[config.mk]
export PLATFORM = ihp-sg13g2
export DESIGN_NAME = board_state_writer
export DESIGN_NICKNAME = d
export VERILOG_FILES = /design/src/rtl/board_state_writer.sv
export SDC_FILE = /design/constraint.sdc
export NUM_CORES = 1
export LEC_CHECK = 0
export BUFFER_PORTS_ARGS = -buffer_cell sg13g2_buf_1
export CORE_MARGIN = 25
export CORE_UTILIZATION = 35
export CTS_CLUSTER_DIAMETER = 150
export CTS_CLUSTER_SIZE = 5
export DETAILED_ROUTE_END_ITERATION = 6
export MAX_ROUTING_LAYER = Metal4
export PLACE_DENSITY_LB_ADDON = 0.08
export SLEW_MARGIN = 10
export SYNTH_ARGS = -nofsm -noshare
export SYNTH_HDL_FRONTEND = slang
export SYNTH_SLANG_ARGS = --single-unit
[constraint.sdc]
create_clock -name clk -period 1.3 [get_ports clk]
set_input_delay 0.195 -clock clk [delete_from_list [all_inputs] [get_ports clk]]
set_output_delay 0.195 -clock clk [all_outputs]
set_load 0.02 [all_outputs]
[src/rtl/board_state_writer.sv]
// board_state_writer
// Owns the packed 4x4 sliding-puzzle board and is its only writer. Accepts one
// move at a time over a valid/ready handshake, swaps the blank with the
// neighbouring tile when the move is legal, and supports loading either the
// solved board or an external board image.
//
// Ports:
//   clk, resetn            clock, async active-low reset
//   move_valid/move_dir    move request (00 up, 01 down, 10 left, 11 right)
//   move_ready             high when a move can be accepted
//   load_solved            load the solved board (highest command priority)
//   load_board             load board_in / blank_in
//   board_in, blank_in     external board image and its blank cell index
//   numbers, blank_pos     current board image (cell k at [4k+3:4k]) and blank
//   move_done              one-cycle pulse at the end of an accepted move
//   move_legal             legality of the last completed move
//   move_count             saturating count of legal moves since load/reset
//   solved                 combinational: numbers equals the solved image
//
// state | meaning
// IDLE  | ready for a move; move_ready high
// CHECK | compute target cell and legality from latched direction
// SWAP  | apply swap if legal, record legality
// DONE  | move_done pulse, then back to IDLE
module board_state_writer #(
  parameter int COUNT_W = 10
) (
  input  logic               clk,
  input  logic               resetn,
  input  logic               move_valid,
  input  logic [1:0]         move_dir,
  output logic               move_ready,
  input  logic               load_solved,
  input  logic               load_board,
  input  logic [63:0]        board_in,
  input  logic [3:0]         blank_in,
  output logic [63:0]        numbers,
  output logic [3:0]         blank_pos,
  output logic               move_done,
  output logic               move_legal,
  output logic [COUNT_W-1:0] move_count,
  output logic               solved
);

  localparam logic [63:0] SOLVED = 64'h0FED_CBA9_8765_4321;

  typedef enum logic [1:0] {IDLE, CHECK, SWAP, DONE} state_t;

  state_t               state_q, state_d;
  logic [1:0]           dir_q, dir_d;
  logic [3:0]           tgt_q, tgt_d;
  logic                 ok_q, ok_d;
  logic [63:0]          board_q, board_d;
  logic [3:0]           blank_q, blank_d;
  logic [COUNT_W-1:0]   count_q, count_d;
  logic                 legal_q, legal_d;

  logic                 load_any;
  logic [1:0]           row, col;

  assign load_any = load_solved | load_board;
  assign row      = blank_q[3:2];
  assign col      = blank_q[1:0];

  always_comb begin
    state_d = state_q;
    dir_d   = dir_q;
    tgt_d   = tgt_q;
    ok_d    = ok_q;
    board_d = board_q;
    blank_d = blank_q;
    count_d = count_q;
    legal_d = legal_q;

    if (load_solved) begin
      board_d = SOLVED;
      blank_d = 4'd15;
      count_d = '0;
      legal_d = 1'b0;
      state_d = IDLE;
    end else if (load_board) begin
      board_d = board_in;
      blank_d = blank_in;
      count_d = '0;
      legal_d = 1'b0;
      state_d = IDLE;
    end else begin
      unique case (state_q)
        IDLE: begin
          if (move_valid) begin
            dir_d   = move_dir;
            state_d = CHECK;
          end
        end
        CHECK: begin
          // Target may wrap when illegal; it is ignored in that case.
          unique case (dir_q)
            2'b00: begin ok_d = (row != 2'd0); tgt_d = blank_q - 4'd4; end
            2'b01: begin ok_d = (row != 2'd3); tgt_d = blank_q + 4'd4; end
            2'b10: begin ok_d = (col != 2'd0); tgt_d = blank_q - 4'd1; end
            2'b11: begin ok_d = (col != 2'd3); tgt_d = blank_q + 4'd1; end
          endcase
          state_d = SWAP;
        end
        SWAP: begin
          if (ok_q) begin
            board_d[{blank_q, 2'b00} +: 4] = board_q[{tgt_q, 2'b00} +: 4];
            board_d[{tgt_q, 2'b00} +: 4]   = 4'd0;
            blank_d = tgt_q;
            if (count_q != {COUNT_W{1'b1}}) count_d = count_q + 1'b1;
          end
          legal_d = ok_q;
          state_d = DONE;
        end
        DONE: state_d = IDLE;
        default: state_d = IDLE;
      endcase
    end
  end

  always_ff @(posedge clk or negedge resetn) begin
    if (!resetn) begin
      state_q <= IDLE;
      dir_q   <= 2'b00;
      tgt_q   <= 4'd0;
      ok_q    <= 1'b0;
      board_q <= SOLVED;
      blank_q <= 4'd15;
      count_q <= '0;
      legal_q <= 1'b0;
    end else begin
      state_q <= state_d;
      dir_q   <= dir_d;
      tgt_q   <= tgt_d;
      ok_q    <= ok_d;
      board_q <= board_d;
      blank_q <= blank_d;
      count_q <= count_d;
      legal_q <= legal_d;
    end
  end

  // A load in the same cycle wins: no acceptance and no completion pulse.
  assign move_ready = (state_q == IDLE) && !load_any;
  assign move_done  = (state_q == DONE) && !load_any;
  assign numbers    = board_q;
  assign blank_pos  = blank_q;
  assign move_legal = legal_q;
  assign move_count = count_q;
  assign solved     = (board_q == SOLVED);

endmodule

=== Word-level counts from Yosys, hierarchy flattened ===
Index checks and enable logic that the tools add are counted.
W data, S select, Z words.

* Output and inout bits: 82
* Input bits: 75
* Register bits after elaboration: 88
* Logic and storage cells: 72

* Reductions and logical operators: 14
* Add/sub/neg operators: 7
* Muxes and demuxes: 24
* Bitwise operators: 3
* Eq/ne operators: 11
* Shift operators: 5

{| class="wikitable"
|+ Operator list
! operator !! number
|-
| $mux W64 || 4
|-
| $bwmux W64 || 2
|-
| $shift A4 B8 Y64 const A || 2
|-
| $eq A64 B60 Y1 const B || 1
|-
| $shiftx A4 B8 Y64 || 1
|-
| $shiftx A4 B8 Y64 const A || 1
|-
| $shiftx A64 B7 Y4 || 1
|-
| $mux W10 || 5
|-
| $mux W4 || 4
|-
| $neg A6 Y8 || 2
|-
| $pmux W4 S4 || 1
|-
| $add A10 B1 Y10 const B || 1
|-
| $ne A10 B10 Y1 const B || 1
|-
| $reduce_bool A3 Y1 || 3
|-
| $eq A2 B2 Y1 const B || 4
|-
| $pmux W2 S4 || 1
|-
| $mux W2 || 3
|-
| $reduce_and A3 Y1 || 2
|-
| $add A4 B1 Y4 const B || 1
|-
| $add A4 B3 Y4 const B || 1
|-
| $eq A2 B1 Y1 const B || 2
|-
| $logic_not A2 Y1 || 2
|-
| $ne A2 B2 Y1 const B || 2
|-
| $ne A4 B4 Y1 const B || 1
|-
| 11 further kinds || 16
|}

=== Longest topological paths before layout ===
Gate-level depths: netlist of run 1.

* Word-level depth: 8
* Mapped depth: 9
* Gate-level depth less buffers: 6

=== Worst setup path before layout of run 1 ===
No wires, ideal clock.

* Path type: reg-to-reg
* Start: register tgt_q[2]
* End: register board_q[21], in the netlist numbers[21]
* Clock period less this slack: 1.197 ns
* Path buffers: 2
* Cell stages (with the launch flop): 8
* Arrival time: 1.058 ns
* Required time: 1.162 ns
* Setup slack: 0.103 ns
* Setup time: 0.138 ns
* Path through: dfrbpq_1 -> buf_16 -> mux4_1 -> mux4_1 -> buf_4 -> nand2b_1 -> o21ai_1 -> a221oi_1

* Longest elaborated chain between the ends: 8
* Elaborated cells on any way between the ends: 11
* Classes of those cells: add/sub (1); shift (4); mux (6)

{| class="wikitable"
|+ RTL lines
! item !! line !! text
|-
| from (decl) || 51 || <nowiki>logic [3:0] tgt_q, tgt_d;</nowiki>
|-
| from (signal assigned) || 134 || <nowiki>tgt_q <= tgt_d;</nowiki>
|-
| $shiftx A64 B7 Y4 || 107 || <nowiki>board_d[{blank_q, 2'b00} +: 4] = board_q[{tgt_q, 2'b00} +: 4];</nowiki>
|-
| $shiftx A4 B8 Y64 || 107 ||
|-
| $bwmux W64 || 107 ||
|-
| $bwmux W64 * || 108 || <nowiki>board_d[{tgt_q, 2'b00} +: 4] = 4'd0;</nowiki>
|-
| $mux W64 * || 106 || <nowiki>if (ok_q) begin</nowiki>
|-
| $mux W64 * || 88 || <nowiki>unique case (state_q)</nowiki>
|-
| $mux W64 * || 81 || <nowiki>end else if (load_board) begin</nowiki>
|-
| $mux W64 * || 75 || <nowiki>if (load_solved) begin</nowiki>
|-
| to (signal assigned) || 136 || <nowiki>board_q <= board_d;</nowiki>
|-
| to (decl) || 53 || <nowiki>logic [63:0] board_q, board_d;</nowiki>
|}

Mark *: on every way between the ends. The rest lies on a longest branch, timed or not. The select of a mux whose other input is x is not followed.
A chain may end at the register's enable or synchronous reset.

=== Final worst setup path of run 1 ===
* Start: register board_q[21], in the netlist numbers[21]
* End: output solved

* Longest elaborated chain between the ends: 1

{| class="wikitable"
|+ RTL lines
! item !! line !! text
|-
| $eq A64 B60 Y1 || 150 || <nowiki>assign solved = (board_q == SOLVED);</nowiki>
|-
| to (decl) || 42 || <nowiki>output logic solved</nowiki>
|}

No other way between the ends.

==> Flow_metrics.wiki, run 1 <==
{| class="wikitable"
! Metric !! Value
|-
| Number of vias after detailed routing || 6224
|-
| Wire length of the first global-routing pass || 50.9 mm
|-
| Overall routed net length || 36.0 mm
|-
| Cell Count Post-Placement || 916
|-
| Most numerous cell on the critical path || sg13g2_buf_2
|-
| Buffers on Ports || 156
|-
| Path type of the worst min-delay path || input pin to flip-flop
|-
| Final hold vios || 0
|-
| Iteration-0 DRC Markers || 423
|-
| Portion of the post-synthesis area used by sequential elements || 41.4%
|-
| Most common cell after layout, fill and taps aside || sg13g2_buf_1
|-
| Hold bufs inserted after CTS || 0
|-
| Total clock buffers created by CTS || 17
|-
| Critical path arrival || 1.25 ns
|-
| Core ar. || 0.0292 sq mm
|-
| Num tapcells || 0
|-
| Data required time of the worst path || 1.11 ns
|-
| Critical path capture point type || output pin
|-
| Source-to-sink clock delay at the later pin of the worst-skew pair || 0.31 ns
|-
| Worst Path Max Fanout || 3
|-
| Standard cell with the maximum stage delay on the critical path || sg13g2_dfrbpq_1
|-
| Commonest cells after routing, fill and taps aside || sg13g2_buf_1, sg13g2_dfrbpq_1, sg13g2_o21ai_1, sg13g2_nand2_1, sg13g2_nor2_1
|-
| Setup tns final || -0.191 ns
|-
| Worst setup path class || flip-flop to output pin
|-
| Status || complete, but fails checks
|-
| Wire length per cell || 37.7 microns
|-
| Net count after synthesis || 724
|-
| PwrDens || 707 mW/mm^2
|-
| Fillers || 1834
|-
| Biggest cell delay along the critical path || 0.22 ns
|-
| Post-route worst setup slack || -0.147 ns
|-
| Root buffer cell || sg13g2_buf_8
|-
| Initial antenna violation count || 0
|-
| Number of detailed-routing iterations run before antenna repair || 6
|-
| Final Critical Period || 1.45 ns
|-
| Pins over their fanout limit || 1
|-
| Clock Sinks || 88
|-
| Lkg Pwr || 1040 nW
|-
| Type of origin of the critical path || flip-flop
|-
| Proportion of total power due to net switching || 26.0%
|-
| Top_reg_cell synth || sg13g2_dfrbpq_1
|-
| Gate power share || 28.4%
|-
| Clock-pin slew of the registers on the worst-case setup and hold paths || 0.03 ns
|-
| Period utilization || 111%
|-
| Setup repair after global routing missed its margin || true
|-
| Max cap viols || 0
|-
| Die Outline Area || 0.0495 sq mm
|-
| Maximum clock frequency || 0.691 GHz
|-
| Pin slew with the least headroom to its limit || 0.269 ns
|-
| FP Rows || 45
|-
| Maximum clock insertion buffer count || 2
|-
| Boundary Pins || 157
|-
| Worst slew slack as a fraction of its limit || 89.3%
|-
| Layout overhead on the synthesized area || 30.2%
|-
| Cell variety after synth || 37
|-
| Cell chain of the critical path || nor4_1 -> buf_2 -> nand4_1 -> nor4_2 -> buf_2
|-
| Synth warnings || 1
|-
| Drt drc || 0
|-
| Reg power frac || 42.6%
|-
| Pin count of the biggest net entering global routing || 17
|-
| H-Tree Depth || 4
|-
| Weighted congestion at the end of routability-driven global placement || 0.711
|-
| Final std cells w/o fill || 955
|-
| Detailed placer's ending HPWL || 30.6 mm
|-
| Number of storage elements in the synthesis netlist || 88
|-
| Number of vias per cell after detailed routing || 6.52
|-
| Number of buffer and inverter stages on the critical path || 2
|-
| CTS tree || done
|-
| Worst ir drop on vdd || 18.7 mV
|-
| Post-route ant nets || 0
|-
| DIE WIDTH || 223 microns
|-
| Die Y || 223 microns
|-
| Global Route Usage Sum || 13.2%
|-
| Switching power || 0.00249 W
|-
| Final Net Count || 1024
|-
| Remaining global-route overflow || 0
|-
| Max Clock Skew || 0.0109 ns
|-
| Syn Std Cell Area || 0.0104 sq mm
|-
| Number of diodes || 0
|-
| Fraction of layout instances using a drive strength above 1 || 15.7%
|-
| Initial core utilization || 35.7%
|-
| Violated checks || fanout limit, setup timing
|-
| Number of max-slew violations in the final report || 0
|-
| Portion of total power attributed to the clock network || 29.1%
|-
| Via count of the first global-routing pass || 6465
|-
| Avg Synthesized Cell Area || 16.1 sq um
|-
| Cell count after synthesis || 649
|-
| Cell internal power dissipation || 0.00710 W
|-
| Kind of cell adding the most delay to the critical path || simple AND/OR/NAND/NOR gates
|-
| Count of final setup violators || 8
|}
## layout make-up
| class | count | area (sq um) | share of cell area, % |
|---|---|---|---|
| Clock inverter | 8 | 43.5 | 0.321 |
| Clock buffer | 17 | 749 | 5.52 |
| Sequential cell | 88 | 4340 | 32.0 |
| Timing Repair Buffer | 331 | 2900 | 21.4 |
| Multi-Input combinational cell | 465 | 5270 | 38.8 |
| Inverter | 46 | 263 | 1.94 |
## repair_timing
item / 4_1_cts / 5_1_grt
pin swaps: 7 / 24
setup buffers: 3 / 13
cloned: 0 / 0
endpoints found under the setup margin: 19 / 58
resized for setup: 17 / 38
## cell families (layout without fill, tap and decap cells)
logic type                after synthesis  in the layout  synth area share, %
and+or+nand+nor                       242            242                 21.0
xor gates and xnor gates               12             12                 1.67
AOI/OAI and AO/OA                     188            188                 19.2
buffers and inverters                  96            402                 9.49
muxes                                  23             23                 7.26
DFF                                    88             88                 41.4
## synth_stat cells, types with 3 or more instances
cell             count  share of area [%]
sg13g2_buf_4        10                1.4
sg13g2_and2_1       14                1.2
sg13g2_mux2_1        6                1.0
sg13g2_buf_1        15                1.0
sg13g2_a221oi_1     24                3.3
sg13g2_buf_16        3                1.3
sg13g2_nand2_1      60                4.2
sg13g2_nor2b_2       6               0.73
sg13g2_nand3_1      23                2.0
sg13g2_xnor2_1       8                1.1
sg13g2_o21ai_1      65                5.7
sg13g2_inv_1        44                2.3
sg13g2_and4_1        3               0.42
sg13g2_buf_2        12                1.0
sg13g2_or2_1         3               0.26
sg13g2_a21oi_1      33                2.9
sg13g2_buf_8        10                2.3
sg13g2_nor4_1       17                1.8
sg13g2_a21oi_2       3               0.42
sg13g2_nor4_2        3               0.63
sg13g2_a21o_1       21                2.6
sg13g2_nor2_2        6               0.63
sg13g2_dfrbpq_1     88                 41
sg13g2_nor2_1       52                3.6
sg13g2_nor3_1        6               0.52
sg13g2_and3_1        9                1.1
sg13g2_nor2b_1       6               0.52
sg13g2_nand4_1       9               0.94
sg13g2_nand2b_1     17                1.5
sg13g2_mux4_1       17                6.2
sg13g2_nand2_2       3               0.31
sg13g2_xor2_1        4               0.56
sg13g2_a22oi_1      42                4.4
## layer usage
layer,up-vias,global-route usage [%],wire length [microns]
Metal5,-,-,0
Metal4,0,0.440,1770
Metal3,221,15.5,16600
Metal2,2979,23.0,17700
Metal1,3024,-,-
## state kept, by name, summed over array words and instances (netlist names)
register,count
numbers,64
move_count,10
blank_pos,4
tgt_q,4
dir_q,2
state_q,2
move_legal,1
ok_q,1
## metrics by stage
step | setup slack, ns | hold slack, ns | util (%) | total power, W | cell area, sq um
2_1_floorplan | 0.103 | 0.270 | - | 0.00560 | 10400
3_3_place_gp | -0.107 | 0.294 | 42.3 | 0.00649 | 12400
3_5_place_dp | -0.0823 | 0.293 | 42.3 | 0.00650 | 12400
4_1_cts | -0.184 | 0.0234 | 45.4 | 0.00936 | 13300
5_1_grt | -0.241 | 0.0187 | 46.4 | 0.00991 | 13600
6_report | -0.147 | 0.0487 | 46.4 | 0.00959 | 13600
## power by group through the flow
stage	Sequential, W	Combinational (W)	Clock, W
2_1_floorplan	0.00405	0.00155	0
3_3_place_gp	0.00409	0.00240	0
3_5_place_dp	0.00409	0.00240	0
4_1_cts	0.00407	0.00247	0.00281
5_1_grt	0.00410	0.00289	0.00293
6_report	0.00408	0.00272	0.00279
## worst paths after layout
kind | cells past startpoint | slack (ns) | start | to
min in group asynchronous | 2 | 0.32 | resetn | numbers[37]
worst max register to register | 6 | -0.02 | tgt_q[2] | numbers[53]
worst max-delay path | 5 | -0.15 | numbers[21] | solved
max in group asynchronous | 3 | 0.63 | resetn | numbers[24]
worst min-delay path | 2 | 0.05 | board_in[43] | numbers[43]
worst min register to register | 2 | 0.30 | numbers[5] | numbers[5]
No activity file was read; power rests on OpenSTA's default activity.
==> inputs of run 2 (changes only) <==
Settings changed: MAX_ROUTING_LAYER Metal4 to not set.
==> Flow_metrics.wiki, run 2 (synthesis results as in run 1) <==
{| class="wikitable"
! Metric !! Value
|-
| Total clock buffers created by CTS || 17 (unchanged)
|-
| Cell internal power dissipation || 0.00705 W (-0.69%)
|-
| Switching power || 0.00249 W (about the same)
|-
| Final Hold Slack || 0.0571 ns (+0.00834 ns)
|-
| Worst slew slack as a fraction of its limit || 89.4% (+0.11 points)
|-
| Weighted congestion at the end of routability-driven global placement || 0.568 (-20%)
|-
| Metal2 usage || 23.1% (+0.027 points)
|-
| Die Y || 223 microns (unchanged)
|-
| Pin slew with the least headroom to its limit || 0.266 ns (-0.00287 ns)
|-
| Critical path arrival || 1.24 ns (about the same)
|-
| Final Critical Period || 1.44 ns (-0.00794 ns)
|-
| Via count of the first global-routing pass || 6424 (-0.63%)
|-
| Maximum clock frequency || 0.695 GHz (+0.55%)
|-
| Global Route Usage Sum || 9.55% (-3.7 points)
|-
| Status || complete, but fails checks
|-
| Pin count of the biggest net entering global routing || 17 (unchanged)
|-
| Wire length per cell || 37.2 microns (-1.3%)
|-
| Post-route worst setup slack || -0.139 ns (+0.00794 ns)
|-
| Largest register FFs || 64 (unchanged)
|-
| Maximum clock insertion buffer count || 2 (unchanged)
|-
| Drt drc || 0 (unchanged)
|-
| CTS tree || done
|-
| Fraction of layout instances using a drive strength above 1 || 15.7% (+0.028 points)
|-
| Post-route ant nets || 0 (unchanged)
|-
| FF/Latch Area || 0.00434 sq mm (about the same)
|-
| Source-to-sink clock delay at the later pin of the worst-skew pair || 0.32 ns (about the same)
|-
| Cell chain of the critical path || nor4_2 -> nand4_1 -> buf_2 -> nor4_2 -> buf_2
|-
| Core ar. || 0.0292 sq mm (unchanged)
|-
| Num tapcells || 0 (unchanged)
|-
| Buffers on Ports || 156 (unchanged)
|-
| Setup tns final || -0.213 ns (-0.0219 ns)
|-
| Worst Path Max Fanout || 3 (unchanged)
|-
| Area used by multi-input combinational logic || 0.00527 sq mm (+0.10%)
|-
| Type of origin of the critical path || flip-flop
|-
| Number of vias after detailed routing || 6268 (+0.71%)
|-
| Number of vias per cell after detailed routing || 6.49 (-0.44%)
|-
| Violated checks || fanout limit, setup timing
|-
| Setup repair after global routing missed its margin || true
|-
| Data required time of the worst path || 1.11 ns (about the same)
|-
| Number of buffer and inverter stages on the critical path || 2 (unchanged)
|-
| Worst slack at placement || -0.0823 ns (unchanged)
|-
| Iteration-0 DRC Markers || 355 (-16%)
|-
| Most common cell after layout, fill and taps aside || sg13g2_buf_1
|-
| Lkg Pwr || 1040 nW (-0.57%)
|-
| Fillers || 1847 (+0.71%)
|-
| Wire length of the first global-routing pass || 50.8 mm (-0.28%)
|-
| H-Tree Depth || 4 (unchanged)
|-
| Number of max-slew violations in the final report || 0 (unchanged)
|-
| Final hold vios || 0 (unchanged)
|-
| Detailed placer's ending HPWL || 30.6 mm (unchanged)
|-
| Global routing Metal4 resource utilization || 0.422% (-0.018 points)
|-
| Global route hottest layer || Metal2
|-
| Initial antenna violation count || 0 (unchanged)
|-
| Reg power frac || 42.8% (+0.2 points)
|-
| Max cap viols || 0 (unchanged)
|-
| Clock-pin slew of the registers on the worst-case setup and hold paths || 0.03 ns (about the same)
|-
| FP Rows || 45 (unchanged)
|-
| PwrDens || 701 mW/mm^2 (-0.90%)
|-
| Count of final setup violators || 7 (-1)
|-
| Path type of the worst min-delay path || input pin to flip-flop
|-
| Final Net Count || 1035 (+1.1%)
|-
| Remaining global-route overflow || 0 (unchanged)
|-
| DIE WIDTH || 223 microns (unchanged)
|-
| Proportion of total power due to net switching || 26.1% (+0.14 points)
|-
| Number of diodes || 0 (unchanged)
|-
| Worst setup path class || flip-flop to output pin
|-
| Worst ir drop on vdd || 20.0 mV (+7.2%)
|-
| Global Route Metal3 Usage || 15.5% (unchanged)
|-
| Layout overhead on the synthesized area || 30.7%
|-
| Gate power share || 27.8% (-0.6 points)
|-
| Kind of cell adding the most delay to the critical path || simple AND/OR/NAND/NOR gates
|-
| Portion of total power attributed to the clock network || 29.4% (+0.3 points)
|-
| Commonest cells after routing, fill and taps aside || sg13g2_buf_1, sg13g2_dfrbpq_1, sg13g2_o21ai_1, sg13g2_nand2_1, sg13g2_nor2_1
|-
| Standard cell with the maximum stage delay on the critical path || sg13g2_dfrbpq_1
|-
| Number of detailed-routing iterations run before antenna repair || 5 (-1)
|-
| Period utilization || 111% (-0.61 points)
|-
| Boundary Pins || 157 (unchanged)
|-
| Die Outline Area || 0.0495 sq mm (unchanged)
|-
| Root buffer cell || sg13g2_buf_8
|-
| Dpl cell area || 0.0124 sq mm (unchanged)
|-
| Overall routed net length || 36.0 mm (-0.15%)
|-
| Biggest cell delay along the critical path || 0.21 ns (about the same)
|-
| Max Clock Skew || 0.0252 ns (+0.0143 ns)
|-
| Layout Cell Area excl Fill || 0.0136 sq mm (+0.40%)
|-
| Initial core utilization || 35.7% (unchanged)
|-
| Pins over their fanout limit || 1 (unchanged)
|-
| Critical path capture point type || output pin
|-
| Clock Sinks || 88 (unchanged)
|}
-- run 2: changes by cell type in the layout (fill, tap and decap cells not counted), sizes merged --
cell	delta
buf	+10
dlygate4sd3	+1
-- run 2: metal layers --
metal   vias to the layer above  routed length [microns]
Metal5                        -                       36
Metal4                        4                     1630
Metal1                     3047                        -
Metal2                     3010                    17700
Metal3                      207                    16600
-- run 2: layout make-up --
type	count	share of cell area (%)
Clock buffer	17	5.50
Clock inverter	8	0.320
Inverter	46	1.92
Multi-Input combinational cell	465	38.7
Sequential cell	88	31.9
Timing Repair Buffer	342	21.7
-- run 2: stage by stage --
stage	instances	power, W	util (%)
after detailed placement	916	0.00650	42.3
after floorplan	649	0.00560	-
after global routing	966	0.00987	46.6
final	966	0.00955	46.6
after CTS	943	0.00936	45.4
after global placement	916	0.00649	42.3
-- run 2: path summary, 6_finish.rpt --
| kind | startpoint | to | slack, ns | cells after the start |
|---|---|---|---|---|
| worst max-delay path | numbers[58] | solved | -0.14 | 5 |
| worst min-delay path | board_in[21] | numbers[21] | 0.06 | 2 |
| worst max register to register | numbers[21] | numbers[53] | -0.02 | 7 |
| worst min register to register | numbers[5] | numbers[5] | 0.30 | 2 |
| max in group asynchronous | resetn | numbers[21] | 0.64 | 3 |
| min in group asynchronous | resetn | numbers[53] | 0.29 | 2 |
-- run 2: worst reg2reg max path, stage delays in order (launching register included) --
cell and delay, ns:
sg13g2_dfrbpq_1 0.23, sg13g2_inv_1 0.12, sg13g2_mux4_1 0.20, sg13g2_mux4_1 0.24
sg13g2_buf_1 0.10, sg13g2_buf_8 0.08, sg13g2_a221oi_1 0.13, sg13g2_a21o_1 0.11
-- run 2: power groups by stage --
stage	sequential, W	clock, W	combinational (W)
floorplan	0.00405	0	0.00155
global placement	0.00409	0	0.00240
detailed placement	0.00409	0	0.00240
CTS	0.00407	0.00281	0.00247
global route	0.00410	0.00294	0.00283
finish	0.00408	0.00281	0.00266
-- run 2: timing repair --
action,in CTS,in global routing
gates resized for setup,17,37
setup buffers,3,22
hold endpoints to repair,0,1
setup endpoints to repair,19,45
hold buffers,0,1
pin swaps,7,22
==> inputs of run 3 (changes only) <==
Settings changed: ABC_AREA set to 1, SKIP_CTS_REPAIR_TIMING set to 1.
==> Flow_metrics.wiki, run 3 <==
{| class="wikitable"
! Metric !! Value
|-
| Drt drc || 0 (unchanged)
|-
| Iteration-0 DRC Markers || 415 (+17%)
|-
| Portion of the post-synthesis area used by sequential elements || 38.0% (-3.3 points)
|-
| Buffers on Ports || 156 (unchanged)
|-
| Depth of the worst register-to-register path || 14 (+7)
|-
| Largest register FFs || 64 (unchanged)
|-
| Detailed-routed wire length on Metal3 || 17.7 mm (+6.8%)
|-
| FP Rows || 47 (+4.4%)
|-
| Root buffer cell || sg13g2_buf_8
|-
| Die Outline Area || 0.0529 sq mm (+6.8%)
|-
| Number of max-slew violations in the final report || 0 (unchanged)
|-
| Data required time of the worst path || 1.11 ns (about the same)
|-
| Pins over their fanout limit || 1 (unchanged)
|-
| Period utilization || 130% (+19 points)
|-
| Count of final setup violators || 53 (+46)
|-
| Wire length of the first global-routing pass || 55.4 mm (+9.2%)
|-
| H-Tree Depth || 4 (unchanged)
|-
| Net count after synthesis || 986 (+36%)
|-
| Boundary Pins || 157 (unchanged)
|-
| Source-to-sink clock delay at the later pin of the worst-skew pair || 0.31 ns (about the same)
|-
| Number of storage elements in the synthesis netlist || 88 (unchanged)
|-
| Remaining global-route overflow || 0 (unchanged)
|-
| Weighted congestion at the end of routability-driven global placement || 0.529 (-6.9%)
|-
| Die Y || 230 microns (+3.3%)
|-
| CTS tree || done
|-
| DIE WIDTH || 230 microns (+3.3%)
|-
| Maximum clock frequency || 0.592 GHz (-15%)
|-
| Cell count after synthesis || 911 (+40%)
|-
| Fraction of layout instances using a drive strength above 1 || 18.5% (+2.7 points)
|-
| Initial antenna violation count || 0 (unchanged)
|-
| Setup repair after global routing missed its margin || true
|-
| Standard cell with the maximum stage delay on the critical path || sg13g2_dfrbpq_2
|-
| Most frequent cell after synthesis || sg13g2_nand2_1
|-
| Violated checks || fanout limit, setup timing
|-
| Library cell occupying the most area in the post-synthesis netlist || sg13g2_dfrbpq_1
|-
| Worst slew slack as a fraction of its limit || 87.4% (-2.0 points)
|-
| Hold_sp || move_dir[1]
|-
| Initial core utilization || 35.5% (-0.11 points)
|-
| Status || complete, but fails checks
|-
| Min-Delay Path Depth || 3 (+1)
|-
| Cell variety after synth || 27 (-27%)
|-
| Top_reg_cell synth || sg13g2_dfrbpq_1
|-
| Worst ir drop on vdd || 32.3 mV (+62%)
|-
| Hold endpoint || dir_q[1]
|-
| Commonest cells after routing, fill and taps aside || sg13g2_buf_1, sg13g2_nand2_1, sg13g2_inv_1, sg13g2_dfrbpq_1, sg13g2_nand3_1
|-
| PwrDens || 693 mW/mm^2 (-1.1%)
|-
| Biggest cell delay along the critical path || 0.19 ns (-0.02 ns)
|-
| Number of detailed-routing iterations run before antenna repair || 5 (unchanged)
|-
| Via count of the first global-routing pass || 7467 (+16%)
|-
| Wire length per cell || 29.6 microns (-21%)
|-
| Number of diodes || 0 (unchanged)
|-
| Cell chain of the critical path || inv_2 -> nand4_1 -> buf_2 -> nor4_2 -> buf_2 -> nand4_1 -> nor3_1 -> buf_2
|-
| Post-route ant nets || 0 (unchanged)
|-
| Final standard cell utilization of the core || 48.6% (+2.0 points)
|-
| Type of origin of the critical path || flip-flop
|-
| Layout overhead on the synthesized area || 36.7%
|-
| Most common cell after layout, fill and taps aside || sg13g2_buf_1
|-
| Syn Std Cell Area || 0.0113 sq mm (+8.8%)
|-
| Total clock buffers created by CTS || 17 (unchanged)
|-
| Worst setup path class || flip-flop to output pin
|-
| Final Net Count || 1374 (+33%)
|-
| Cell types with the highest counts after synthesis || sg13g2_nand2_1, sg13g2_inv_1, sg13g2_dfrbpq_1
|-
| Worst flop-to-flop path startpoint || tgt_q[1]
|-
| Critical path arrival || 1.50 ns (+0.26 ns)
|-
| Pin count of the biggest net entering global routing || 17 (unchanged)
|-
| Clock Sinks || 88 (unchanged)
|-
| Max Clock Skew || 0.0110 ns (-0.0143 ns)
|-
| WL Metal2 || 19.2 mm (+8.5%)
|-
| Synth warnings || 1 (unchanged)
|-
| Maximum clock insertion buffer count || 2 (unchanged)
|-
| Avg Synthesized Cell Area || 12.4 sq um (-23%)
|-
| Critical path capture point type || output pin
|-
| Overall routed net length || 38.6 mm (+7.3%)
|-
| Final Critical Period || 1.69 ns (+0.251 ns)
|-
| Number of vias per cell after detailed routing || 5.64 (-13%)
|-
| Number of vias after detailed routing || 7355 (+17%)
|-
| Pin slew with the least headroom to its limit || 0.316 ns (+0.0498 ns)
|-
| Most numerous cell on the critical path || sg13g2_buf_2
|-
| Post-route worst setup slack || -0.390 ns (-0.251 ns)
|-
| Worst Path Max Fanout || 2 (-1)
|-
| Path type of the worst min-delay path || input pin to flip-flop
|-
| Detailed placer's ending HPWL || 32.3 mm (+5.4%)
|-
| Num tapcells || 0 (unchanged)
|-
| Clock-pin slew of the registers on the worst-case setup and hold paths || 0.03 ns (about the same)
|-
| Total length of routed Metal4 wires || 1.57 mm (-3.9%)
|-
| Fraction of synthesized cell area taken by the top area cell type || 38.0% (-3.3 points)
|-
| Setup tns final || -2.72 ns (-2.51 ns)
|-
| Total design power || 0.0107 W (+12%)
|-
| Top cells by area, synth || sg13g2_dfrbpq_1, sg13g2_nand2_1, sg13g2_nand3_1, sg13g2_a21oi_1, sg13g2_o21ai_1
|-
| Global Route Usage Sum || 9.66% (+0.11 points)
|-
| Final hold vios || 0 (unchanged)
|-
| Lkg Pwr || 1090 nW (+4.9%)
|-
| Worst slack at placement || -0.235 ns (-0.153 ns)
|-
| Reg2Reg Setup Slack || -0.12 ns (-0.10 ns)
|-
| Core ar. || 0.0319 sq mm (+9.1%)
|-
| Max cap viols || 0 (unchanged)
|-
| Reg-to-Reg End || numbers[50]
|}
-- run 3: cell types whose count changed in the layout (fill, tap and decap cells not counted), moves of 32 or more --
cell / before / now
sg13g2_nand2_1: 59 / 258
sg13g2_a22oi_1: 42 / 10
sg13g2_inv_1: 48 / 91
sg13g2_nand2_2: 4 / 38
sg13g2_nand3_1: 23 / 68
sg13g2_buf_1: 273 / 335
sg13g2_nor2_2: 8 / 44
-- run 3: critical path, delay by kind of cell (launching register included) --
family | cells | cell delay [ns]
flops | 1 | 0.19
simple gates | 4 | 0.57
buf+inv | 4 | 0.43
-- run 3: metrics by stage --
| stage | cell area [sq um] | hold slack, ns | cells |
|---|---|---|---|
| global route | 15500 | 0.0567 | 1305 |
| CTS | 14600 | 0.0572 | 1264 |
| global placement | 13800 | 0.286 | 1238 |
| finish | 15500 | 0.0673 | 1305 |
| detailed placement | 13800 | 0.287 | 1239 |
| floorplan | 11300 | 0.270 | 911 |
-- run 3: worst max-delay path by stage --
stage | start | end | slack [ns] | depth (start not counted)
after floorplan | move_count[0] | move_count[3] | 0.10 | 12
after global placement | tgt_q[0] | numbers[19] | -0.19 | 14
after detailed placement | tgt_q[1] | numbers[19] | -0.23 | 12
after CTS | numbers[48] | solved | -0.45 | 8
after global routing | numbers[48] | solved | -0.51 | 8
final | numbers[46] | solved | -0.39 | 8
-- run 3: final cells by class --
cell class                 count  area [sq um]
fill                        2065         16400
multi-input combinational    671          6010
sequential                    88          4330
timing repair buffer         415          3690
clock buffer                  17           749
inverter                     106           666
clock inverter                 8          43.5
-- run 3: logic make-up (layout without fill, tap and decap cells) --
logic type	Yosys count	in the layout	share of synthesized area (%)
DFF	88	88	38.0
buffers and inverters	152	546	11.2
xor gates and xnor gates	6	6	0.768
AOI/OAI and AO/OA	136	136	11.2
and+or+nand+nor	529	529	38.8
-- run 3: power breakdown --
group | total (W) | switching (W) | internal, W
logic | 0.00371 | 0.00208 | 0.00163
registers | 0.00424 | 0.000197 | 0.00404
clock network | 0.00279 | 0.000924 | 0.00186
total | 0.0107 | 0.00320 | 0.00753
-- run 3: per-layer routing --
metal,global-route usage (%),part of all wire [%],up-vias
Metal5,0,0.27,-
Metal3,16.0,46,192
Metal2,23.0,50,3356
Metal4,0.419,4.1,11
Metal1,-,-,3796
